--- src/rtl/vedacao_ctrl_param.sv ---
// vedacao_ctrl_param: multi-cycle cork-press sealing controller with magazine tracking and a latched, coded alarm
//
// Ports:
//   clk          in   system clock, rising edge
//   reset        in   asynchronous active-high reset
//   garrafa      in   bottle present at station
//   pos          in   bottle positioned under press
//   rolha        in   cork feed sensor (1 = cork available)
//   refill       in   magazine reloaded, sampled every cycle
//   ack          in   operator alarm acknowledge (level)
//   ve           out  seal actuator enable
//   done         out  one-cycle pulse per completed seal
//   alarme       out  alarm active
//   alarm_code   out  00 none, 01 cork sensor, 10 magazine empty, 11 seal aborted
//   cork_cnt     out  corks remaining
//   low          out  cork_cnt <= LOW_THR
//   sealed_total out  completed seals, wraps
module vedacao_ctrl_param #(
    parameter int SEAL_CYCLES = 4,
    parameter int MAG_DEPTH   = 20,
    parameter int CNT_W       = 5,
    parameter int LOW_THR     = 2,
    parameter int TOT_W       = 16
) (
    input  logic             clk,
    input  logic             reset,
    input  logic             garrafa,
    input  logic             pos,
    input  logic             rolha,
    input  logic             refill,
    input  logic             ack,
    output logic             ve,
    output logic             done,
    output logic             alarme,
    output logic [1:0]       alarm_code,
    output logic [CNT_W-1:0] cork_cnt,
    output logic             low,
    output logic [TOT_W-1:0] sealed_total
);
    localparam int TW = (SEAL_CYCLES > 1) ? $clog2(SEAL_CYCLES) : 1;
    localparam logic [CNT_W-1:0] FULL = CNT_W'(MAG_DEPTH);

    typedef enum logic [1:0] {IDLE, SEAL, RELEASE, ALARM} state_t;

    state_t            state_q, state_d;
    logic [TW-1:0]     timer_q, timer_d;
    logic [1:0]        code_q, code_d;
    logic [CNT_W-1:0]  cnt_q, cnt_d;
    logic [TOT_W-1:0]  total_q, total_d;
    logic              done_q, done_d;

    always_ff @(posedge clk or posedge reset) begin
        if (reset) begin
            state_q <= IDLE;
            timer_q <= '0;
            code_q  <= 2'b00;
            cnt_q   <= FULL;
            total_q <= '0;
            done_q  <= 1'b0;
        end else begin
            state_q <= state_d;
            timer_q <= timer_d;
            code_q  <= code_d;
            cnt_q   <= cnt_d;
            total_q <= total_d;
            done_q  <= done_d;
        end
    end

    always_comb begin
        state_d = state_q;
        timer_d = timer_q;
        code_d  = code_q;
        cnt_d   = refill ? FULL : cnt_q;
        total_d = total_q;
        done_d  = 1'b0;
        case (state_q)
            IDLE: begin
                if (!rolha) begin
                    state_d = ALARM;
                    code_d  = 2'b01;
                end else if (cnt_q == '0) begin
                    state_d = ALARM;
                    code_d  = 2'b10;
                end else if (garrafa && pos) begin
                    state_d = SEAL;
                    timer_d = TW'(SEAL_CYCLES - 1);
                end
            end
            SEAL: begin
                // Losing the cork or the bottle aborts even on the last press cycle
                if (!rolha || !pos) begin
                    state_d = ALARM;
                    code_d  = 2'b11;
                end else if (timer_q == '0) begin
                    state_d = RELEASE;
                    done_d  = 1'b1;
                    cnt_d   = refill ? FULL : cnt_q - 1'b1;
                    total_d = total_q + 1'b1;
                end else begin
                    timer_d = timer_q - 1'b1;
                end
            end
            RELEASE: state_d = (!garrafa || !pos) ? IDLE : RELEASE;
            ALARM: begin
                if (ack && rolha && cnt_q != '0) begin
                    state_d = IDLE;
                    code_d  = 2'b00;
                end
            end
            default: state_d = IDLE;
        endcase
    end

    assign ve           = (state_q == SEAL);
    assign alarme       = (state_q == ALARM);
    assign done         = done_q;
    assign alarm_code   = code_q;
    assign cork_cnt     = cnt_q;
    assign low          = (cnt_q <= CNT_W'(LOW_THR));
    assign sealed_total = total_q;
endmodule

--- config.mk ---
export PLATFORM = ihp-sg13g2
export DESIGN_NAME = vedacao_ctrl_param
export DESIGN_NICKNAME = d
export VERILOG_FILES = /design/src/rtl/vedacao_ctrl_param.sv
export SDC_FILE = /design/constraint.sdc
export NUM_CORES = 1
export LEC_CHECK = 0
export BUFFER_PORTS_ARGS = -buffer_cell sg13g2_buf_2
export CAP_MARGIN = 15
export CORE_MARGIN = 24
export CORE_UTILIZATION = 25
export DETAILED_ROUTE_END_ITERATION = 8
export MAX_ROUTING_LAYER = Metal4
export PLACE_DENSITY = 0.47
export SLEW_MARGIN = 20
export SYNTH_ARGS = -nofsm -noshare
export SYNTH_HDL_FRONTEND = slang
export SYNTH_SLANG_ARGS = --single-unit
--- constraint.sdc ---
create_clock -name clk -period 1.65 [get_ports clk]
set_clock_uncertainty 0.2 [all_clocks]
set_input_delay 0.0825 -clock clk [delete_from_list [all_inputs] [get_ports clk]]
set_output_delay 0.0825 -clock clk [all_outputs]
set_load 0.02 [all_outputs]
==> flow_metrics.tcl, run 1 <==
set metrics [dict create \
    ys_ff_latch 28 \
    setup_slack_ps 241 \
    drtIter0Drc 44 \
    tap_cells 0 \
    worstPathMaxFanout 8 \
    cts_buffer_depth 2 \
    syn_avg_cell_area_um2 18.4 \
    synth-compound-area-share 0.0707 \
    synthCells 142 \
    synth_top_area_frac 0.524 \
    syn-num-nets 149 \
    vias_per_cell 5.96 \
    hold_viol_final 0 \
    diodes 0 \
    areaGrowthSynthToFinish_pct 15.8 \
    final.period_utilization 0.854 \
    wl_metal2_mm 2.34 \
    cts_htree_levels 2 \
    start_util 0.260 \
    cp-start-kind "primary input" \
    place_worst_setup_slack_ps 265 \
    min_period_ps 1410 \
    clk_pin_slew_worst_paths_ps 50 \
    synth_comb_area_leader "simple AND/OR/NAND/NOR gates" \
    muxShareOfSynthArea 0.00693 \
    synthXorXnorAreaFrac 0.0999 \
    numCtsBuffers 5 \
    peakVddDrop_v 0.00534 \
    dieHeight_um 150 \
    yosysTopAreaCell "dfrbpq_1" \
    cts-root-buf "buf_4" \
    ys_seq_area_frac 0.524 \
    grt_pass1_wl_mm 7.58 \
    crit_type "in -> reg" \
    grt_max_degree 9 \
    synth-simple-area-share 0.244 \
    dieArea_um2 22600 \
    drt_wl_total_mm 4.85 \
    yosysUniqueCellTypes 30 \
    drt_pass1_iterations 4 \
    arrival_ps 1290 \
    drv_fanout 0 \
    clock-sinks 28 \
    metal3WireLength_mm 2.49 \
    dp.cells 179 \
    path_cells "dlygate4sd3_1 > buf_2 > nand2_1 > nor4_2 > buf_1 > nand4_1 > xnor2_1" \
    final_cells 188 \
    core_um2 10000 \
    synthesis.area_um2 2620 \
    ios 34 \
    setup_tns_ps 0 \
    portBuffers 33 \
    endpoint_kind "register" \
    maxCapViolCount 0 \
    worstMarginPinSlew_ps 375 \
    leakagePower_nw 449 \
    status "finished clean" \
    rows 26 \
    antenna_found_initial 0 \
    drive_gt1_frac 0.218 \
    cts_tree "done" \
    grt_usage 0.0421 \
    routabilityCongestion 0.635 \
    holdCritPathClass "in -> async" \
    place_hpwl_mm 3.84 \
    timing.hold.ws_ps 1.11 \
    yosysWarningCount 1 \
    slew_violations 0 \
    wl_metal4_um 19 \
    reg2reg_slack_ps 260 \
    powerDensity_nw_per_um2 532 \
    relSlewSlack 0.850 \
    drc 0 \
    grt_pass1_vias 1195 \
    finalNetCount 197 \
    setup_viol 0 \
    max_freq_ghz 0.710 \
    fillCellCount 684 \
    rsz0062_at_grt "false" \
    routedWlPerCell_um 25.8 \
    via_count 1120 \
    synth_area_leaders "dfrbpq_1 52%, xnor2_1 8.9%, nand4_1 4.2%, a21oi_1 2.8%, o21ai_1 2.8%" \
    cpPeakStageDelay_ps 340 \
    required_ps 1530 \
    clk_latency_ps 190 \
    ant_nets 0 \
    crit_slowest_cell "dlygate4sd3_1" \
    overflow 0 \
    die_w_um 150 \
]
==> area by class of cell <==
type / instances / area [um^2] / area share
Inverter: 7 / 38.1 / 0.0126
Timing Repair Buffer: 48 / 445 / 0.147
Sequential cell: 28 / 1370 / 0.453
Multi-Input combinational cell: 100 / 1100 / 0.364
Clock buffer: 5 / 72.6 / 0.0240
==> cells in the final DEF (no fill, tap or decap), types with 2 or more instances in the layout <==
master	n
nand3b_1	3
or2_1	3
dfrbpq_1	28
a21o_1	2
a21oi_1	8
nand3_1	6
and2_1	6
xor2_1	2
nand2b_1	3
buf_2	33
o21ai_1	8
dlygate4sd3_1	4
xnor2_1	16
nand4_1	10
nor3_1	2
buf_1	11
nand2_1	7
buf_4	5
nor2b_1	2
nor2_1	6
and4_1	2
nor4_1	2
inv_1	7
or4_1	3
and3_1	3
==> registers in the layout, summed over array words and instances (netlist names) <==
signal / cells
alarm_code: 2
sealed_total: 16
cork_cnt: 5
state_q: 2
done: 1
timer_q: 2
==> critical path, delay by kind of cell <==
kind / cells / cell delay, ps
and+or+nand+nor: 3 / 440
xor gates and xnor gates: 1 / 120
buffers and inverters: 3 / 650
==> worst paths after layout <==
| check | startpoint | endpoint | cells after the start |
|---|---|---|---|
| max | rolha | sealed_total[8] | 7 |
| min | reset | done | 2 |
| max reg2reg | state_q[0] | sealed_total[8] | 5 |
| min reg2reg | sealed_total[15] | sealed_total[15] | 1 |
| max in group asynchronous | reset | sealed_total[7] | 3 |
| min in group clk | ack | state_q[0] | 5 |
==> metal layers <==
layer | vias to the layer above | track usage | share of wire
Metal5 | - | - | 0
Metal4 | 0 | 0 | 0.0039
Metal3 | 4 | 0.0546 | 0.51
Metal2 | 505 | 0.0678 | 0.48
Metal1 | 611 | - | -
==> what timing repair did <==
| item | CTS | global route |
|---|---|---|
| hold endpoints to repair | 10 | 0 |
| setup buffers | 0 | 0 |
| hold buffers | 4 | 0 |
| gates resized for setup | 0 | 0 |
==> metrics by stage <==
step,util,cell area (um^2),power (mW)
after detailed placement,0.288,2890,1.37
after floorplan,-,2620,1.30
after global placement,0.288,2890,1.37
after global routing,0.302,3030,1.69
final,0.302,3030,1.61
after CTS,0.302,3030,1.64
==> report_power, final <==
| part | switching (mW) | total [mW] | internal, mW |
|---|---|---|---|
| clock network | 0.140 | 0.253 | 0.112 |
| logic | 0.157 | 0.292 | 0.135 |
| registers | 0.0493 | 1.07 | 1.02 |
==> cells in the mapped netlist <==
library cell and count:
a21o_1 2, a21oi_1 8, a221oi_1 1, and2_1 6
and3_1 3, and4_1 2, buf_1 2, buf_2 2
buf_8 3, dfrbpq_1 28, inv_1 7, mux2_1 1
nand2_1 7, nand2b_1 3, nand2b_2 1, nand3_1 6
nand3b_1 3, nand4_1 10, nor2_1 6, nor2b_1 2
nor3_1 2, nor3_2 1, nor4_1 2, nor4_2 1
o21ai_1 8, or2_1 3, or3_1 1, or4_1 3
xnor2_1 16, xor2_1 2
==> logic make-up (layout without fill, tap and decap cells) <==
logic type             Yosys count  in the layout
AO/OA/AOI/OAI                   19             19
XOR/XNOR                        18             18
buffers and inverters           14             60
flip-flops                      28             28
multiplexers                     1              1
AND/OR/NAND/NOR                 62             62
Power figures use the tool's default switching activity.
==> run 2, diff against run 1 <==
CAP_MARGIN = 20   (was 15)
MAX_ROUTING_LAYER = unset   (was Metal4)
==> flow_metrics.tcl, run 2 (synthesis results as in run 1) <==
set metrics [dict create \
    drt_pass1_iterations 4 \
    required_ps 1530 \
    final_common_cell "buf_2" \
    max_freq_ghz 0.708 \
    place_worst_setup_slack_ps 265 \
    path_cells "dlygate4sd3_1 > buf_2 > nand2_1 > nor4_2 > buf_1 > nand4_1 > xnor2_1" \
    drt_wl_total_mm 4.87 \
    arrival_ps 1290 \
    worstReg2RegEnd "sealed_total[8]" \
    overflow 0 \
    setup_viol 0 \
    drc 0 \
    relSlewSlack 0.856 \
    ios 34 \
    clock-sinks 28 \
    grt_usage 0.0303 \
    clk_latency_ps 190 \
    endpoint_kind "register" \
    cts_htree_levels 2 \
    core_um2 10000 \
    critPathLaunch "rolha" \
    worstMarginPinSlew_ps 361 \
    violations "negative hold slack" \
    grt_pass1_vias 1184 \
    dieArea_um2 22600 \
    hold_viol_final 3 \
    peakVddDrop_v 0.00535 \
    place_hpwl_mm 3.84 \
    routedWlPerCell_um 25.9 \
    dieHeight_um 150 \
    drtIter0Drc 37 \
    die_w_um 150 \
    maxCapViolCount 0 \
    grt_pass1_wl_mm 7.55 \
    cp-start-kind "primary input" \
    setup_tns_ps 0 \
    numCtsBuffers 5 \
    final_cell_mix "33 x buf_2, 28 x dfrbpq_1, 16 x xnor2_1" \
    start_util 0.260 \
    crit_type "in -> reg" \
    holdCritPathClass "in -> async" \
    cpPeakStageDelay_ps 340 \
    vias_per_cell 5.97 \
    slew_violations 0 \
    status "complete, but fails checks" \
    cts-root-buf "buf_4" \
    timing.hold.ws_ps -1.92 \
    drv_fanout 0 \
    ant_nets 0 \
    antenna_found_initial 0 \
    clk_pin_slew_worst_paths_ps 50 \
    cts_tree "done" \
    leakagePower_nw 449 \
    via_count 1123 \
    rsz0062_at_grt "false" \
    largest_register_ffs 16 \
    finalNetCount 197 \
    reg2reg_slack_ps 260 \
    diodes 0 \
    setup_slack_ps 238 \
    grt_max_degree 9 \
    portBuffers 33 \
    crit_slowest_cell "dlygate4sd3_1" \
    rr_startpoint "state_q[0]" \
    cts_buffer_depth 2 \
    routabilityCongestion 0.513 \
    drive_gt1_frac 0.218 \
    final.period_utilization 0.856 \
    crit_family "buffers and inverters" \
    powerDensity_nw_per_um2 532 \
    fillCellCount 684 \
    reg2reg_depth 5 \
    min_period_ps 1410 \
    critPathBufInv 3 \
    areaGrowthSynthToFinish_pct 15.8 \
    worstPathMaxFanout 8 \
    tap_cells 0 \
    rows 26 \
    cts_resized 0 \
]
run 2: worst max path at each step:
stage,endpoint,cells past startpoint
global route,sealed_total[8],5
finish,sealed_total[8],7
floorplan,sealed_total[12],5
global placement,sealed_total[7],5
CTS,sealed_total[5],7
detailed placement,sealed_total[5],5
run 2: cell type report:
cell class / instances / area [um^2] / share of cell area
sequential: 28 / 1370 / 0.453
multi-input combinational: 100 / 1100 / 0.364
timing repair buffer: 48 / 445 / 0.147
clock buffer: 5 / 72.6 / 0.0240
inverter: 7 / 38.1 / 0.0126
run 2: per-stage QoR:
| step | instances | utilization | total power, mW | area, um^2 | hold WS (ps) |
|---|---|---|---|---|---|
| 2_1_floorplan | 142 | - | 1.30 | 2620 | -64.8 |
| 3_3_place_gp | 179 | 0.288 | 1.37 | 2890 | 40.2 |
| 3_5_place_dp | 179 | 0.288 | 1.37 | 2890 | 40.2 |
| 4_1_cts | 188 | 0.302 | 1.64 | 3030 | 3.04 |
| 5_1_grt | 188 | 0.302 | 1.69 | 3030 | 5.08 |
| 6_report | 188 | 0.302 | 1.61 | 3030 | -1.92 |
run 2: where the power goes:
group	switching, mW	internal (mW)
clock network	0.141	0.112
logic	0.157	0.135
registers	0.0491	1.02
run 2: repair_timing:
item | CTS | global route
endpoints found under the setup margin | 0 | 0
hold endpoints to repair | 10 | 0
hold buffers | 4 | 0
setup buffers | 0 | 0
run 2: worst reg2reg max path: stages, from the launching register on:
cell and delay, ps:
dfrbpq_1 260, nand2b_2 130, nor4_2 220, buf_1 200, nand4_1 150, xnor2_1 120
run 2: metal layers:
| metal | global-route usage | share of wire | wire, um | vias to the layer above |
|---|---|---|---|---|
| Metal5 | 0 | 0 | 0 | - |
| Metal4 | 0 | 0.0025 | 12 | 0 |
| Metal2 | 0.0678 | 0.49 | 2370 | 507 |
| Metal1 | - | - | - | 612 |
| Metal3 | 0.0546 | 0.51 | 2480 | 4 |
==> run 3, diff against run 2 <==
CORE_ASPECT_RATIO = 0.8   (was unset)
clock period = 1.42 ns   (was 1.65 ns; I/O delays follow)
==> flow_metrics.tcl, run 3 (synthesis results as in run 1) <==
set metrics [dict create \
    status "finished clean" \
    powerDensity_nw_per_um2 595 \
    tap_cells 0 \
    drv_fanout 0 \
    portBuffers 33 \
    drt_wl_total_mm 4.93 \
    drc 0 \
    dieHeight_um 140 \
    crit_type "in -> reg" \
    drtIter0Drc 47 \
    ant_nets 0 \
    place_hpwl_mm 3.96 \
    holdCritPathClass "in -> reg" \
    arrival_ps 1220 \
    setup_tns_ps 0 \
    clk_pin_slew_worst_paths_ps 50 \
    leakagePower_nw 434 \
    grt_pass1_vias 1233 \
    drive_gt1_frac 0.214 \
    dieArea_um2 22700 \
    core_um2 9930 \
    wl_metal2_mm 2.82 \
    worstMarginPinSlew_ps 233 \
    required_ps 1290 \
    min_period_ps 1350 \
    slew_violations 0 \
    antenna_found_initial 0 \
    dp.cells 189 \
    fillCellCount 671 \
    diodes 0 \
    areaGrowthSynthToFinish_pct 20.5 \
    overflow 0 \
    cts_tree "done" \
    final_common_cell "buf_2" \
    vias_per_cell 5.66 \
    cts_buffer_depth 2 \
    start_util 0.263 \
    power.total_mw 1.87 \
    die_w_um 162 \
    clock-sinks 28 \
    ios 34 \
    hold_viol_final 0 \
    clk_latency_ps 190 \
    finalNetCount 210 \
    cts_htree_levels 2 \
    cp-start-kind "primary input" \
    endpoint_kind "register" \
    rows 23 \
    stdcell_area_um2 3150 \
    grt_max_degree 9 \
    final_cell_mix "33 x buf_2, 28 x dfrbpq_1, 22 x buf_1" \
    setup_viol 0 \
    via_count 1138 \
    metal3WireLength_mm 2.10 \
    routedWlPerCell_um 24.5 \
    relSlewSlack 0.907 \
    cts-root-buf "buf_4" \
    dpl_cell_area_um2 2960 \
    final.period_utilization 0.947 \
    routabilityCongestion 0.495 \
    grt_usage 0.0306 \
    final_cells 201 \
    largest_register_ffs 16 \
    fin_util 0.317 \
    wl_metal4_um 10 \
    drt_pass1_iterations 4 \
    worstPathMaxFanout 7 \
    max_freq_ghz 0.743 \
    grt_pass1_wl_mm 7.79 \
    maxCapViolCount 0 \
    numCtsBuffers 5 \
    peakVddDrop_v 0.0106 \
]
## run 3: cell types whose count changed in the layout (fill, tap and decap cells not counted)
cell           delta
buf_1            +11
nor4_2            +1
nor4_1            -1
buf_4             +1
dlygate4sd3_1     +1
## run 3: per-layer routing
layer	vias to the layer above	global-route usage	share of wire
Metal1	634	-	-
Metal2	500	0.0769	0.57
Metal3	4	0.0487	0.43
Metal4	0	0	0.0020
Metal5	-	0	0
## run 3: worst paths after layout
kind	from	to	slack (ps)	cells after the start
max	rolha	cork_cnt[3]	70	7
min	ack	state_q[0]	30	5
max reg2reg	timer_q[0]	sealed_total[5]	150	5
min reg2reg	alarm_code[0]	alarm_code[0]	100	2
max in group asynchronous	reset	alarm_code[0]	390	4
min in group asynchronous	reset	timer_q[0]	360	3
## run 3: cell type report
class,count,area (um^2),area share
clock buffers,5,72.6,0.0230
inverters,7,38.1,0.0121
multi-input cells,100,1110,0.353
flip-flops and latches,28,1370,0.435
repair buffers,61,555,0.176
## run 3: worst max-delay path, cell delays in order
cell	delay, ps
dlygate4sd3_1	350
buf_4	110
nand3b_1	170
buf_1	120
nor4_2	200
nand3b_1	120
a21oi_1	80
## run 3: report_power, final
part           internal, mW  total [mW]  switching [mW]
clock                 0.130       0.284           0.153
sequential             1.18        1.23          0.0441
combinational         0.168       0.363           0.195
total                  1.48        1.87           0.392
## run 3: timing repair
item	in CTS	in global routing
hold buffers	4	1
hold endpoints to repair	11	2
resized for setup	0	3
endpoints found under the setup margin	0	10
setup buffers	0	2
## run 3: stage by stage
step	hold slack (ps)	worst slack [ps]
3_3_place_gp	26.6	128
4_1_cts	0.695	33.1
6_report	26.7	74.8
2_1_floorplan	-76.3	150
3_5_place_dp	26.9	109
5_1_grt	53.6	-15.2
